[src/rtl/ebus_master_seq.sv]
// ebus_master_seq: EBOX-side EBUS transaction sequencer.
// Takes one request (cs/func/data) at a time and runs the demand/ack/xfer handshake.
// It captures read data and returns one response pulse with status flags.
// Optional feature macro: EBUS_PARITY_EN enables odd parity generation and checking.
module ebus_master_seq #(
    parameter int unsigned SETUP_CYCLES = 2,
    parameter int unsigned ACK_TIMEOUT  = 64,
    parameter int unsigned XFER_TIMEOUT = 256
) (
    input  logic        clk,
    input  logic        resetN,
    input  logic        reqValid,
    input  logic [6:0]  reqCS,
    input  logic [2:0]  reqFunc,
    input  logic [35:0] reqData,
    input  logic        abort,
    output logic        busy,
    output logic        rspValid,
    output logic [35:0] rspData,
    output logic        rspTimeout,
    output logic        rspIllegal,
    output logic        rspParErr,
    output logic [6:0]  ebusCS,
    output logic [2:0]  ebusFunc,
    output logic        ebusDemand,
    output logic        ebusReset,
    output logic        ebusParity,
    output logic [36:0] ebusDrv,
    input  logic [35:0] ebusData,
    input  logic        ebusParIn,
    input  logic        ebusAck,
    input  logic        ebusXfer
);

    localparam int unsigned MaxAx  = (ACK_TIMEOUT > XFER_TIMEOUT) ? ACK_TIMEOUT : XFER_TIMEOUT;
    localparam int unsigned MaxAll = (MaxAx > SETUP_CYCLES) ? MaxAx : SETUP_CYCLES;
    localparam int unsigned CntW   = $clog2(MaxAll + 1);

    typedef enum logic [2:0] {
        StIdle,
        StSetup,
        StDemand,
        StXfer,
        StRelease,
        StDone
    } state_e;

    state_e            state_q, state_d;
    logic [CntW-1:0]   cnt_q, cnt_d;
    logic [6:0]        cs_q, cs_d;
    logic [2:0]        func_q, func_d;
    logic [35:0]       wdata_q, wdata_d;
    logic [35:0]       rdata_q, rdata_d;
    logic              timeout_q, timeout_d;
    logic              illegal_q, illegal_d;
    logic              parerr_q, parerr_d;

    logic [CntW-1:0]   cnt_inc;
    logic              is_read;
    logic              abort_hit;
    logic              rd_par_err;
    logic              driving;

    // cnt_q counts cycles already spent in the current state; cnt_inc includes this one,
    // so a limit of N allows exactly N cycles in that state.
    assign cnt_inc   = cnt_q + CntW'(1);
    assign is_read   = func_q[0];
    assign abort_hit = abort && (state_q inside {StSetup, StDemand, StXfer, StRelease});

`ifdef EBUS_PARITY_EN
    // Odd parity: data plus parity bit must hold an odd number of ones.
    assign rd_par_err = ~(^{ebusData, ebusParIn});
`else
    logic unused_par_in;
    assign unused_par_in = ebusParIn;
    assign rd_par_err    = 1'b0;
`endif

    // State register and latched request/response fields.
    always_ff @(posedge clk or negedge resetN) begin
        if (!resetN) begin
            state_q   <= StIdle;
            cnt_q     <= '0;
            cs_q      <= '0;
            func_q    <= '0;
            wdata_q   <= '0;
            rdata_q   <= '0;
            timeout_q <= 1'b0;
            illegal_q <= 1'b0;
            parerr_q  <= 1'b0;
        end else begin
            state_q   <= state_d;
            cnt_q     <= cnt_d;
            cs_q      <= cs_d;
            func_q    <= func_d;
            wdata_q   <= wdata_d;
            rdata_q   <= rdata_d;
            timeout_q <= timeout_d;
            illegal_q <= illegal_d;
            parerr_q  <= parerr_d;
        end
    end

    // Next-state logic for the handshake sequencer; abort overrides every active state.
    always_comb begin
        state_d   = state_q;
        cnt_d     = cnt_q;
        cs_d      = cs_q;
        func_d    = func_q;
        wdata_d   = wdata_q;
        rdata_d   = rdata_q;
        timeout_d = timeout_q;
        illegal_d = illegal_q;
        parerr_d  = parerr_q;

        if (abort_hit) begin
            state_d   = StRelease;
            timeout_d = 1'b1;
        end else begin
            unique case (state_q)
                StIdle: begin
                    if (reqValid) begin
                        cs_d      = reqCS;
                        func_d    = reqFunc;
                        wdata_d   = reqData;
                        rdata_d   = '0;
                        timeout_d = 1'b0;
                        parerr_d  = 1'b0;
                        cnt_d     = '0;
                        if (reqFunc[2:1] == 2'b11) begin
                            illegal_d = 1'b1;
                            state_d   = StDone;
                        end else begin
                            illegal_d = 1'b0;
                            state_d   = StSetup;
                        end
                    end
                end
                StSetup: begin
                    if (cnt_inc >= CntW'(SETUP_CYCLES)) begin
                        cnt_d   = '0;
                        state_d = StDemand;
                    end else begin
                        cnt_d = cnt_inc;
                    end
                end
                StDemand: begin
                    // Ack wins over a timeout landing in the same cycle.
                    if (ebusAck) begin
                        cnt_d   = '0;
                        state_d = StXfer;
                    end else if (cnt_inc == CntW'(ACK_TIMEOUT)) begin
                        timeout_d = 1'b1;
                        state_d   = StRelease;
                    end else begin
                        cnt_d = cnt_inc;
                    end
                end
                StXfer: begin
                    if (ebusXfer) begin
                        if (is_read) begin
                            rdata_d  = ebusData;
                            parerr_d = rd_par_err;
                        end
                        state_d = StRelease;
                    end else if (cnt_inc == CntW'(XFER_TIMEOUT)) begin
                        timeout_d = 1'b1;
                        state_d   = StRelease;
                    end else begin
                        cnt_d = cnt_inc;
                    end
                end
                StRelease: begin
                    if (!ebusAck && !ebusXfer) begin
                        state_d = StDone;
                    end
                end
                StDone: begin
                    state_d = StIdle;
                end
                default: begin
                    state_d = StIdle;
                end
            endcase
        end
    end

    // Bus and response outputs decoded from the current state.
    assign driving    = !is_read && (state_q inside {StSetup, StDemand, StXfer});
    assign busy       = (state_q != StIdle);
    assign rspValid   = (state_q == StDone);
    assign rspData    = rdata_q;
    assign rspTimeout = timeout_q;
    assign rspIllegal = illegal_q;
    assign rspParErr  = parerr_q;
    assign ebusCS     = (state_q inside {StSetup, StDemand, StXfer, StRelease}) ? cs_q : 7'd0;
    assign ebusFunc   = (state_q inside {StSetup, StDemand, StXfer, StRelease}) ? func_q : 3'd0;
    assign ebusDemand = (state_q inside {StDemand, StXfer});
    assign ebusReset  = abort;
    assign ebusDrv    = {(driving ? wdata_q : 36'd0), driving};

`ifdef EBUS_PARITY_EN
    assign ebusParity = driving ? ~(^wdata_q) : 1'b0;
`else
    assign ebusParity = 1'b0;
`endif

endmodule

[config.mk]
export PLATFORM = ihp-sg13g2
export DESIGN_NAME = ebus_master_seq
export DESIGN_NICKNAME = d
export VERILOG_FILES = /design/src/rtl/ebus_master_seq.sv
export SDC_FILE = /design/constraint.sdc
export NUM_CORES = 1
export LEC_CHECK = 0
export ABC_AREA = 1
export BUFFER_PORTS_ARGS = -buffer_cell sg13g2_buf_2
export CAP_MARGIN = 40
export CORE_MARGIN = 35
export CORE_UTILIZATION = 54
export DETAILED_ROUTE_END_ITERATION = 10
export MAX_ROUTING_LAYER = Metal4
export PLACE_DENSITY_LB_ADDON = 0.25
export SKIP_CTS_REPAIR_TIMING = 1
export SKIP_LAST_GASP = 1
export SLEW_MARGIN = 40
export SYNTH_ARGS = -nofsm -noshare
export SYNTH_HDL_FRONTEND = slang
export SYNTH_SLANG_ARGS = --single-unit
[constraint.sdc]
create_clock -name clk -period 2.59 [get_ports clk]
set_input_delay 0.3885 -clock clk [delete_from_list [all_inputs] [get_ports clk]]
set_output_delay 0.3885 -clock clk [all_outputs]
set_load 0.02 [all_outputs]
* Word-level counts from Yosys, hierarchy flattened
Cells that the tools add are included.
** Word-level totals
- Register bits :: 97
- Input bits :: 89
- Output and inout bits :: 91
- Word-level logic and storage cells :: 89
** Operators by class
- Add/subtract/negate cells :: 1
- $lt $le $gt $ge :: 1
- Equal/unequal tests :: 23
- Mux-type cells :: 35
- Bitwise logic cells :: 1
- Reductions and logical operators :: 19
** Operators with widths (number)
- 36-bit 2-to-1 mux :: 4
- 36-bit case mux with 2 select lines :: 1
- 9-bit 2-to-1 mux :: 6
- 9-bit case mux with 4 select lines :: 1
- 3-bit 2-to-1 mux :: 10
- 3-bit inequality test, second input constant :: 6
- 3-bit case mux with 5 select lines :: 1
- 6-bit AND reduction :: 2
- 4-bit nonzero test :: 3
- 2-bit inequality test, second input constant :: 5
- 5-bit AND reduction :: 2
- 9-bit by 1-bit adder with 9-bit output, second input constant :: 1
- 9-bit by 7-bit == test with 1-bit output, second input constant :: 1
- 9-bit == test, second input constant :: 1
- 9-bit by 2-bit greater-or-equal comparator with 1-bit output, second input constant :: 1
- 1-bit 2-to-1 mux :: 9
- 4-bit inequality test, second input constant :: 2
- 7-bit 2-to-1 mux :: 1
- 3-bit by 2-bit == test with 1-bit output, second input constant :: 2
- 3-bit == test, second input constant :: 2
- 3-bit by 2-bit inequality test with 1-bit output, second input constant :: 2
- 3-bit nonzero test :: 2
- 2-bit nonzero test :: 2
- 3-bit by 1-bit == test with 1-bit output, second input constant :: 1
- other kinds (8) :: 12

* Longest topological paths before layout
Gate-level depths: netlist of the first run.
- Word-level depth :: 6
- Depth in mapped cells :: 14
- Gate-level depth less buffers :: 14

* Worst setup path before layout of the first run
No wires, ideal clock.
- Path kind :: flip-flop to flip-flop
- From :: reg state_q[1]
- To :: reg rdata_q[32] (netlist: rspData[32])
- Setup time :: 0.128 ns
- Arrival :: 1.207 ns
- Data required time :: 2.462 ns
- Path slack :: 1.255 ns
- Stages on the path, launching flop included :: 13
- Path buffers :: 2
- Period minus slack after synthesis :: 1.335 ns
- Path through :: dfrbpq_1 inv_1 nor2_1 inv_1 nor2_2 inv_1 nor3_1 nand3_1 nand2_1 buf_4 buf_2 nand3_1 o21ai_1
** On the way
- Word-level cells in the longest chain between the ends :: 5
- Elaborated cells between the ends (all ways) :: 14
- Those cells by class :: 7 x eq/ne; 1 x mux; 1 x bitwise; 5 x reduce/logical
** Ends and longest elaborated chain
- start, declared :: line 48 : state_e state_q, state_d;
- start signal, assigned :: line 82 : state_q <= StIdle;
- start signal, assigned :: line 92 : state_q <= state_d;
- 3-bit by 1-bit == test with 1-bit output, or another cell as far along :: line 68 : assign abort_hit = abort && (state_q inside {StSetup, StDemand, StXfer, StRelease});
- 4-bit nonzero test :: line 68
- 1-bit logical AND :: line 68
- 1-bit inverter (no line)
- 5-bit AND reduction (no line)
- end signal, assigned :: line 97 : rdata_q <= rdata_d;
- end, declared :: line 53 : logic [35:0] rdata_q, rdata_d;
Parallel ways exist; a longest one is shown, timed or not.
A chain may end at the register's enable or synchronous reset.

* Worst setup path in the final report of the first run
- From :: reg state_q[0]
- To :: out ebusDrv[14]
** On the way
- Word-level cells in the longest chain between the ends :: 4
- Elaborated cells between the ends (all ways) :: 6
- Those cells by class :: 3 x eq/ne; 1 x mux; 2 x reduce/logical
** Ends and longest elaborated chain
- 3-bit by 1-bit == test with 1-bit output or 3-bit by 2-bit == test with 1-bit output (tied branches) :: line 189 : assign driving = !is_read && (state_q inside {StSetup, StDemand, StXfer});
- 3-bit nonzero test (*) :: line 189
- 1-bit logical AND (*) :: line 189
- 36-bit 2-to-1 mux (*) :: line 200 : assign ebusDrv = {(driving ? wdata_q : 36'd0), driving};
- end, declared :: line 28 : output logic [36:0] ebusDrv,
Mark *: on every way between the ends. The rest lies on a longest branch, timed or not.

==> results of run 1 <==
[kinds of logic after synthesis]
family | Yosys count | share of synthesized area
AO/OA/AOI/OAI | 57 | 0.0646
XOR/XNOR | 4 | 0.00713
buffers and inverters | 88 | 0.0702
flip-flops | 96 | 0.578
multiplexers | 46 | 0.103
other | 1 | 0.000891
AND/OR/NAND/NOR | 162 | 0.177
[power breakdown]
group | internal (mW) | total, mW | switching, mW
clock network | 0.466 | 0.809 | 0.343
logic | 0.812 | 1.73 | 0.917
registers | 2.67 | 2.82 | 0.153
total | 3.95 | 5.36 | 1.41
[per-stage QoR]
| stage | hold WS [ns] | instances | util | area, um2 | setup slack, ns |
|---|---|---|---|---|---|
| floorplan | 0.294 | 455 | - | 8150 | 1.26 |
| global placement | 0.279 | 651 | 0.687 | 9850 | 0.838 |
| detailed placement | 0.286 | 651 | 0.687 | 9850 | 0.734 |
| CTS | 0.198 | 668 | 0.714 | 10200 | 0.472 |
| global route | 0.187 | 668 | 0.714 | 10200 | 0.305 |
| finish | 0.217 | 668 | 0.714 | 10200 | 0.511 |
[sequential cells by signal, indices dropped and copies added, names as in the netlist]
name,flops
cnt_q,9
wdata_q,36
rspIllegal,1
state_q,3
rspData,36
func_q,3
cs_q,7
rspTimeout,1
[placed cells by master (no fill, tap or decap), drive strengths merged]
cell / instances
xnor2: 4
dfrbpq: 96
nand3b: 2
o21ai: 52
nor3: 7
nor2b: 48
tielo: 2
nand3: 48
buf: 240
inv: 61
nand2: 26
nand4: 6
a21o: 1
nor2: 22
a21oi: 4
mux2: 46
nand2b: 3
[critical path: cells and delay by family, from the launching register on]
family | cells | cell delay [ns]
buffers and inverters | 6 | 0.77
AND/OR/NAND/NOR | 4 | 0.36
flip-flops | 1 | 0.23
[synthesized netlist by cell type, drive strengths merged]
cell    instances  share of area
xnor2           4         0.0071
nand2b          3         0.0033
mux2           46           0.10
tielo           1        0.00089
a21o            1         0.0016
nor3            7         0.0096
nand4           6         0.0080
buf            27          0.029
nand3          48          0.053
a21oi           4         0.0051
nand3b          2         0.0031
nand2          26          0.025
nor2           22          0.021
dfrbpq         96           0.58
nor2b          48          0.053
o21ai          52          0.058
inv            61          0.041
[layer usage]
layer   wire length, um  GRT usage  vias to the layer above  share of wire
Metal1                -          -                     1986              -
Metal2            10800      0.176                     1687           0.53
Metal3             9210      0.116                       69           0.45
Metal4              483    0.00118                        0          0.024
Metal5                0          -                        -              0
[final cells by class]
cell class | count | area (um2)
Timing Repair Buffer | 223 | 1940
Sequential cell | 96 | 4700
Tie cell | 2 | 14.5
Clock buffer | 17 | 392
Multi-Input combinational cell | 269 | 2860
Inverter | 61 | 332
Fill cell | 645 | 4100
[path summary, 6_finish.rpt]
check / startpoint / end / slack, ns / cells past startpoint
min: ebusData[16] / rspData[16] / 0.22 / 3
min reg2reg: rspData[1] / rspData[1] / 0.30 / 2
max reg2reg: state_q[0] / rspData[8] / 0.71 / 13
max: state_q[0] / ebusDrv[14] / 0.51 / 10
max in group asynchronous: resetN / wdata_q[34] / 1.60 / 4
min in group asynchronous: resetN / rspData[18] / 0.28 / 1
==> impl_metrics.yaml, run 1 <==
timing:
  post-route-min-period_ns: 2.08
  drv_slew: 0
  fin_crit_sh: 0.803
  slew_headroom: 0.901
  worst_pin_slew_ns: 0.249
  clock_skew_ns: 0.00667
  setup_viol: 0
  setup_tns_ns: 0
  rsz0062_at_grt: "false"
  drv_fanout: 1
  max_freq_ghz: 0.481
  hold_viol_final: 0
critical_path:
  cp-start-kind: "register"
  worstSetupPathType: "register to output pin"
  worstPathRequired_ns: 2.20
  endpoint_kind: "output pin"
  worstPathCellList: "nor2_1 -> nor2_1 -> inv_1 -> nor2_1 -> inv_1 -> buf_1 -> buf_1 -> buf_1 -> nor2b_1 -> buf_2"
  slowest_stage: "dfrbpq_1"
  crit_arrival_ns: 1.69
  worst-path-max-fanout: 8
  cp_slowest_stage_delay_ns: 0.23
hold_path:
  hold_class: "input pin to register"
power:
  peakVddDrop_mv: 8.14
  p_total_mw: 5.36
  leakage_nw: 326
  p_per_area_nw_per_um2: 523
synthesis:
  yosys_warnings: 1
  synth_cell_types: 23
  postSynthCellCount: 454
  ys_seq_elements: 96
  synth-seq-area-share: 0.578
  netlist_area_um2: 8140
  synth.avg_cell_area_um2: 17.9
placement:
  dp_hpwl_um: 17500
  globalplace.congestion: 0.752
  portBuffers: 176
cts:
  cts_inserted_buffers: 17
  cts_sinks: 96
  clock_latency_ns: 0.34
  cts_htree_levels: 4
  clk_pin_slew_ns: 0.04
  cts_buffer_depth: 2
  cts_root_buf: "buf_4"
  cts_tree: "done"
global_routing:
  grt_pass1_wl_um: 29000
  grtUsageTotal: 0.0994
  grt_max_degree: 17
  grt_pass1_vias: 3877
  antenna_found_initial: 0
  grt-ovfl-total: 0
finish:
  area_growth_pct: 25.8
  diodes: 0
  nets: 759
  drive_gt1_frac: 0.305
die:
  num_rows: 31
  ios: 180
  core_region_area_um2: 14300
  taps: 0
  dieArea_um2: 37200
  fp.dieW_um: 193
  fp.dieH_um: 193
  initial_core_util: 0.568
routing:
  dr.pass1.iters: 4
  finalWirelength_um: 20500
  drt_iter0_drc: 198
  wl_per_cell_um: 30.7
  drc: 0
  detail_route.vias_per_cell: 5.60
  ant_nets: 0
  via_count: 3742
outcome:
  outcome: "complete, but fails checks"
  violations: "fanout limit"
flow_run:
  maxCapViolations: 0
No activity file was read; power rests on OpenSTA's default activity.
==> run 2, diff against run 1 <==
Settings changed: CORE_UTILIZATION 54 to 46.
Clock period 2.59 ns to 1.7 ns, I/O delays scaled along.
==> impl_metrics.yaml, run 2 (synthesized netlist as in run 1, its figures left out) <==
power:
  p_per_area_nw_per_um2: 792
  leakage_nw: 485
  peakVddDrop_mv: 9.27
  p_total_mw: 8.24
critical_path:
  crit_path_start: "state_q[0]"
  slowest_stage: "dfrbpq_1"
  endpoint_kind: "output pin"
  crit_family: "buffers and inverters"
  worstPathCellList: "nor2_1 -> nor2_2 -> inv_1 -> nor2_1 -> inv_2 -> buf_1 -> nor2b_1 -> buf_2"
  timing.rr.start: "state_q[1]"
  crit_arrival_ns: 1.32
  cp_slowest_stage_delay_ns: 0.23
  crit_top_cell: "nor2_1"
  cp_num_buf_inv: 4
  worstSetupPathType: "register to output pin"
  worstPathRequired_ns: 1.44
  worst-path-max-fanout: 8
  cp-start-kind: "register"
die:
  fp.dieW_um: 203
  fp.dieH_um: 203
  num_rows: 34
  initial_core_util: 0.476
  ios: 180
  core_region_area_um2: 17100
  taps: 0
  dieArea_um2: 41200
routing:
  ant_nets: 0
  dr.pass1.iters: 4
  wl_per_cell_um: 30.3
  finalWirelength_um: 20700
  via_count: 3717
  detail_route.vias_per_cell: 5.43
  drt_iter0_drc: 183
  drc: 0
global_routing:
  antenna_found_initial: 0
  grt_max_degree: 17
  grtUsageTotal: 0.0909
  grt-ovfl-total: 0
  grt_pass1_wl_um: 30200
  grt_pass1_vias: 4054
finish:
  drive_gt1_frac: 0.313
  nets: 775
  final_cells: 684
  final_cell_mix: "183 x buf_2, 96 x dfrbpq_1, 60 x inv_1, 54 x buf_1, 52 x o21ai_1"
  diodes: 0
  fin_util: 0.609
  area_growth_pct: 27.8
  layout_commonest_cell: "buf_2"
cts:
  cts_htree_levels: 4
  cts_sinks: 96
  cts_tree: "done"
  cts_buffer_depth: 2
  clk_pin_slew_ns: 0.04
  cts_inserted_buffers: 17
  clock_latency_ns: 0.33
  cts_root_buf: "buf_4"
timing:
  worst_pin_slew_ns: 0.249
  drv_fanout: 1
  fin_crit_sh: 0.929
  setup_tns_ns: 0
  rsz0062_at_grt: "false"
  drv_slew: 0
  clock_skew_ns: 0.00368
  post-route-min-period_ns: 1.58
  setup_slack_ns: 0.121
  max_freq_ghz: 0.634
  hold_viol_final: 0
  setup_viol: 0
  slew_headroom: 0.901
placement:
  pre_cts_ws_ns: 0.135
  dp_cells: 665
  globalplace.congestion: 0.741
  portBuffers: 176
  dp_hpwl_um: 17700
hold_path:
  hold_class: "input pin to register"
  hp-start: "ebusData[13]"
outcome:
  violations: "fanout limit"
  outcome: "complete, but fails checks"
flow_run:
  maxCapViolations: 0
-- run 2: cell count changes in the layout (fill, tap and decap cells not counted) --
cell	change
buf_1	+8
buf_2	+6
buf_8	+2
inv_1	-1
inv_2	+1
nor2_1	-1
nor2_2	+1
-- run 2: worst min-delay path, stage by stage --
cell and delay (ns):
buf_2 0.06, nand3_1 0.04, o21ai_1 0.04
-- run 2: layer usage --
layer   wire length (um)  vias to the layer above  global-route usage
Metal4               246                        0                   0
Metal1                 -                     2030                   -
Metal5                 0                        -                   -
Metal3             10100                       57               0.116
Metal2             10400                     1630               0.150
-- run 2: power breakdown --
group / internal, mW / switching (mW) / total, mW
clock network: 0.709 / 0.529 / 1.24
logic: 1.30 / 1.39 / 2.70
registers: 4.07 / 0.241 / 4.31
total: 6.08 / 2.16 / 8.24
-- run 2: cell type report --
class                   instances  area [um2]
fillers                       879        6680
multi-input cells             269        2860
repair buffers                239        2100
tie cells                       2        14.5
inverters                      61         334
flip-flops and latches         96        4700
clock buffers                  17         392
-- run 2: worst paths after layout --
path,end,slack [ns],cells past startpoint
max,ebusDrv[35],0.12,8
min,rspData[13],0.09,3
max reg2reg,rspData[11],0.13,12
min reg2reg,rspIllegal,0.29,2
max in group asynchronous,state_q[2],1.01,3
min in group asynchronous,rspData[9],0.16,1
-- run 2: through the flow --
stage	area [um2]	hold slack, ns
2_1_floorplan	8150	0.294
3_3_place_gp	9990	0.282
3_5_place_dp	9990	0.284
4_1_cts	10400	0.0756
5_1_grt	10400	0.0708
6_report	10400	0.0896
==> run 3, diff against run 2 <==
Settings changed: REMOVE_ABC_BUFFERS from default to 1.
==> impl_metrics.yaml, run 3 (synthesized netlist as in run 1, its figures left out) <==
power:
  leakage_nw: 489
  p_sw_frac: 0.266
  clockPowerShare: 0.150
  peakVddDrop_mv: 7.58
  p_comb_frac: 0.329
  power.internal_mw: 6.06
  p_per_area_nw_per_um2: 798
  power.switching_mw: 2.20
  seq_power_share: 0.521
critical_path:
  r2r_slack_ns: 0.11
  worst-path-max-fanout: 8
  crit_family: "buffers and inverters"
  crit_arrival_ns: 1.80
  cp-start-kind: "register"
  worstPathRequired_ns: 1.91
  worstSetupPathType: "register to register"
  slowest_stage: "buf_1"
  crit_path_start: "state_q[0]"
  cp_num_buf_inv: 5
  timing.rr.start: "state_q[0]"
  worstPathCellList: "nor2_1 -> inv_1 -> nor2_1 -> inv_1 -> nor2_2 -> buf_2 -> buf_2 -> buf_1 -> mux2_1"
  endpoint_kind: "register"
  cp_slowest_stage_delay_ns: 0.24
placement:
  globalplace.congestion: 0.757
  dp_hpwl_um: 18000
  dp_cells: 659
  pre_cts_ws_ns: 0.0602
  placed_cell_area_um2: 9930
  portBuffers: 176
global_routing:
  grt_max_degree: 17
  grt_pass1_wl_um: 30300
  grtUsageTotal: 0.0921
  grt_pass1_vias: 3919
  grt-ovfl-total: 0
  antenna_found_initial: 0
routing:
  finalWirelength_um: 21200
  drt_iter0_drc: 210
  dr.pass1.iters: 4
  via_count: 3744
  wl_metal4_um: 99
  drc: 0
  wl_metal3_um: 8540
  ant_nets: 0
  detail_route.vias_per_cell: 5.52
  wl_metal2_um: 12600
  wl_per_cell_um: 31.3
  top_layer_used: "Metal4"
timing:
  setup_slack_ns: 0.107
  slew_headroom: 0.900
  fin_crit_sh: 0.937
  setup_viol: 0
  max_freq_ghz: 0.628
  clock_skew_ns: 0.00230
  worst_pin_slew_ns: 0.252
  drv_slew: 0
  fin_hold_ws_ns: 0.0952
  drv_fanout: 1
  post-route-min-period_ns: 1.59
  hold_viol_final: 0
die:
  fp.dieH_um: 203
  ios: 180
  fp.dieW_um: 203
  taps: 0
  dieArea_um2: 41200
  initial_core_util: 0.476
  num_rows: 34
  core_region_area_um2: 17100
cts:
  cts_tree: "done"
  clock_latency_ns: 0.33
  cts_inserted_buffers: 17
  cts_sinks: 96
  cts_htree_levels: 4
  cts_root_buf: "buf_4"
  clk_pin_slew_ns: 0.04
  cts_buffer_depth: 2
flow_run:
  maxCapViolations: 0
outcome:
  violations: "fanout limit"
  outcome: "complete, but fails checks"
finish:
  final_cell_area_um2: 10400
  final_cell_mix: "184 x buf_2, 95 x dfrbpq_1, 60 x inv_1, 52 x o21ai_1"
  diodes: 0
  layout_commonest_cell: "buf_2"
  final_cells: 678
  area_growth_pct: 27.2
  fin_util: 0.606
  drive_gt1_frac: 0.320
  nets: 769
hold_path:
  hold_class: "input pin to register"
  hp-start: "ebusData[16]"
[run 3: changes by cell type in the layout (fill, tap and decap cells not counted)]
cell	previous run	this run
buf_1	54	48
buf_2	183	184
buf_8	18	17
dfrbpq_1	96	95
dfrbpq_2	0	1
nand2_1	23	22
nand2_2	3	4
nor2_1	17	16
nor2_2	5	6
[run 3: power by group through the flow]
| stage | combinational, mW | clock [mW] | sequential (mW) |
|---|---|---|---|
| 5_1_grt | 2.95 | 1.34 | 4.34 |
| 2_1_floorplan | 1.63 | 0 | 4.34 |
| 6_report | 2.72 | 1.24 | 4.30 |
| 3_5_place_dp | 2.70 | 0 | 4.34 |
| 3_3_place_gp | 2.66 | 0 | 4.31 |
| 4_1_cts | 2.73 | 1.26 | 4.30 |
[run 3: worst register-to-register path, stage by stage (launching register included)]
cell	delay, ns
dfrbpq_2	0.21
nor2_1	0.12
inv_1	0.11
nor2_1	0.07
inv_1	0.08
nor2_2	0.13
buf_2	0.16
buf_2	0.15
buf_1	0.24
mux2_1	0.22
[run 3: through the flow]
step / TNS, ns / power (mW)
floorplan: -37.75 / 5.97
CTS: -0.229 / 8.29
global placement: 0 / 6.97
global route: -0.0628 / 8.64
detailed placement: 0 / 7.03
finish: 0 / 8.26
[run 3: worst paths after layout]
| path | endpoint | cells after the start |
|---|---|---|
| setup / recovery | wdata_q[31] | 9 |
| hold / removal | rspData[16] | 3 |
| setup reg to reg | wdata_q[31] | 9 |
| hold reg to reg | rspIllegal | 2 |
| max in group asynchronous | rspData[32] | 3 |
| min in group asynchronous | rspData[7] | 1 |
[run 3: layout make-up]
type                       instances  area (um2)
clock buffer                      17         392
multi-input combinational        269        2870
sequential                        96        4700
timing repair buffer             233        2040
fill                             890        6730
inverter                          61         334
tie                                2        14.5
[run 3: layer usage]
| layer | up-vias | track usage |
|---|---|---|
| Metal1 | 2006 | - |
| Metal2 | 1719 | 0.174 |
| Metal3 | 19 | 0.100 |
| Metal4 | 0 | 0 |
| Metal5 | - | - |
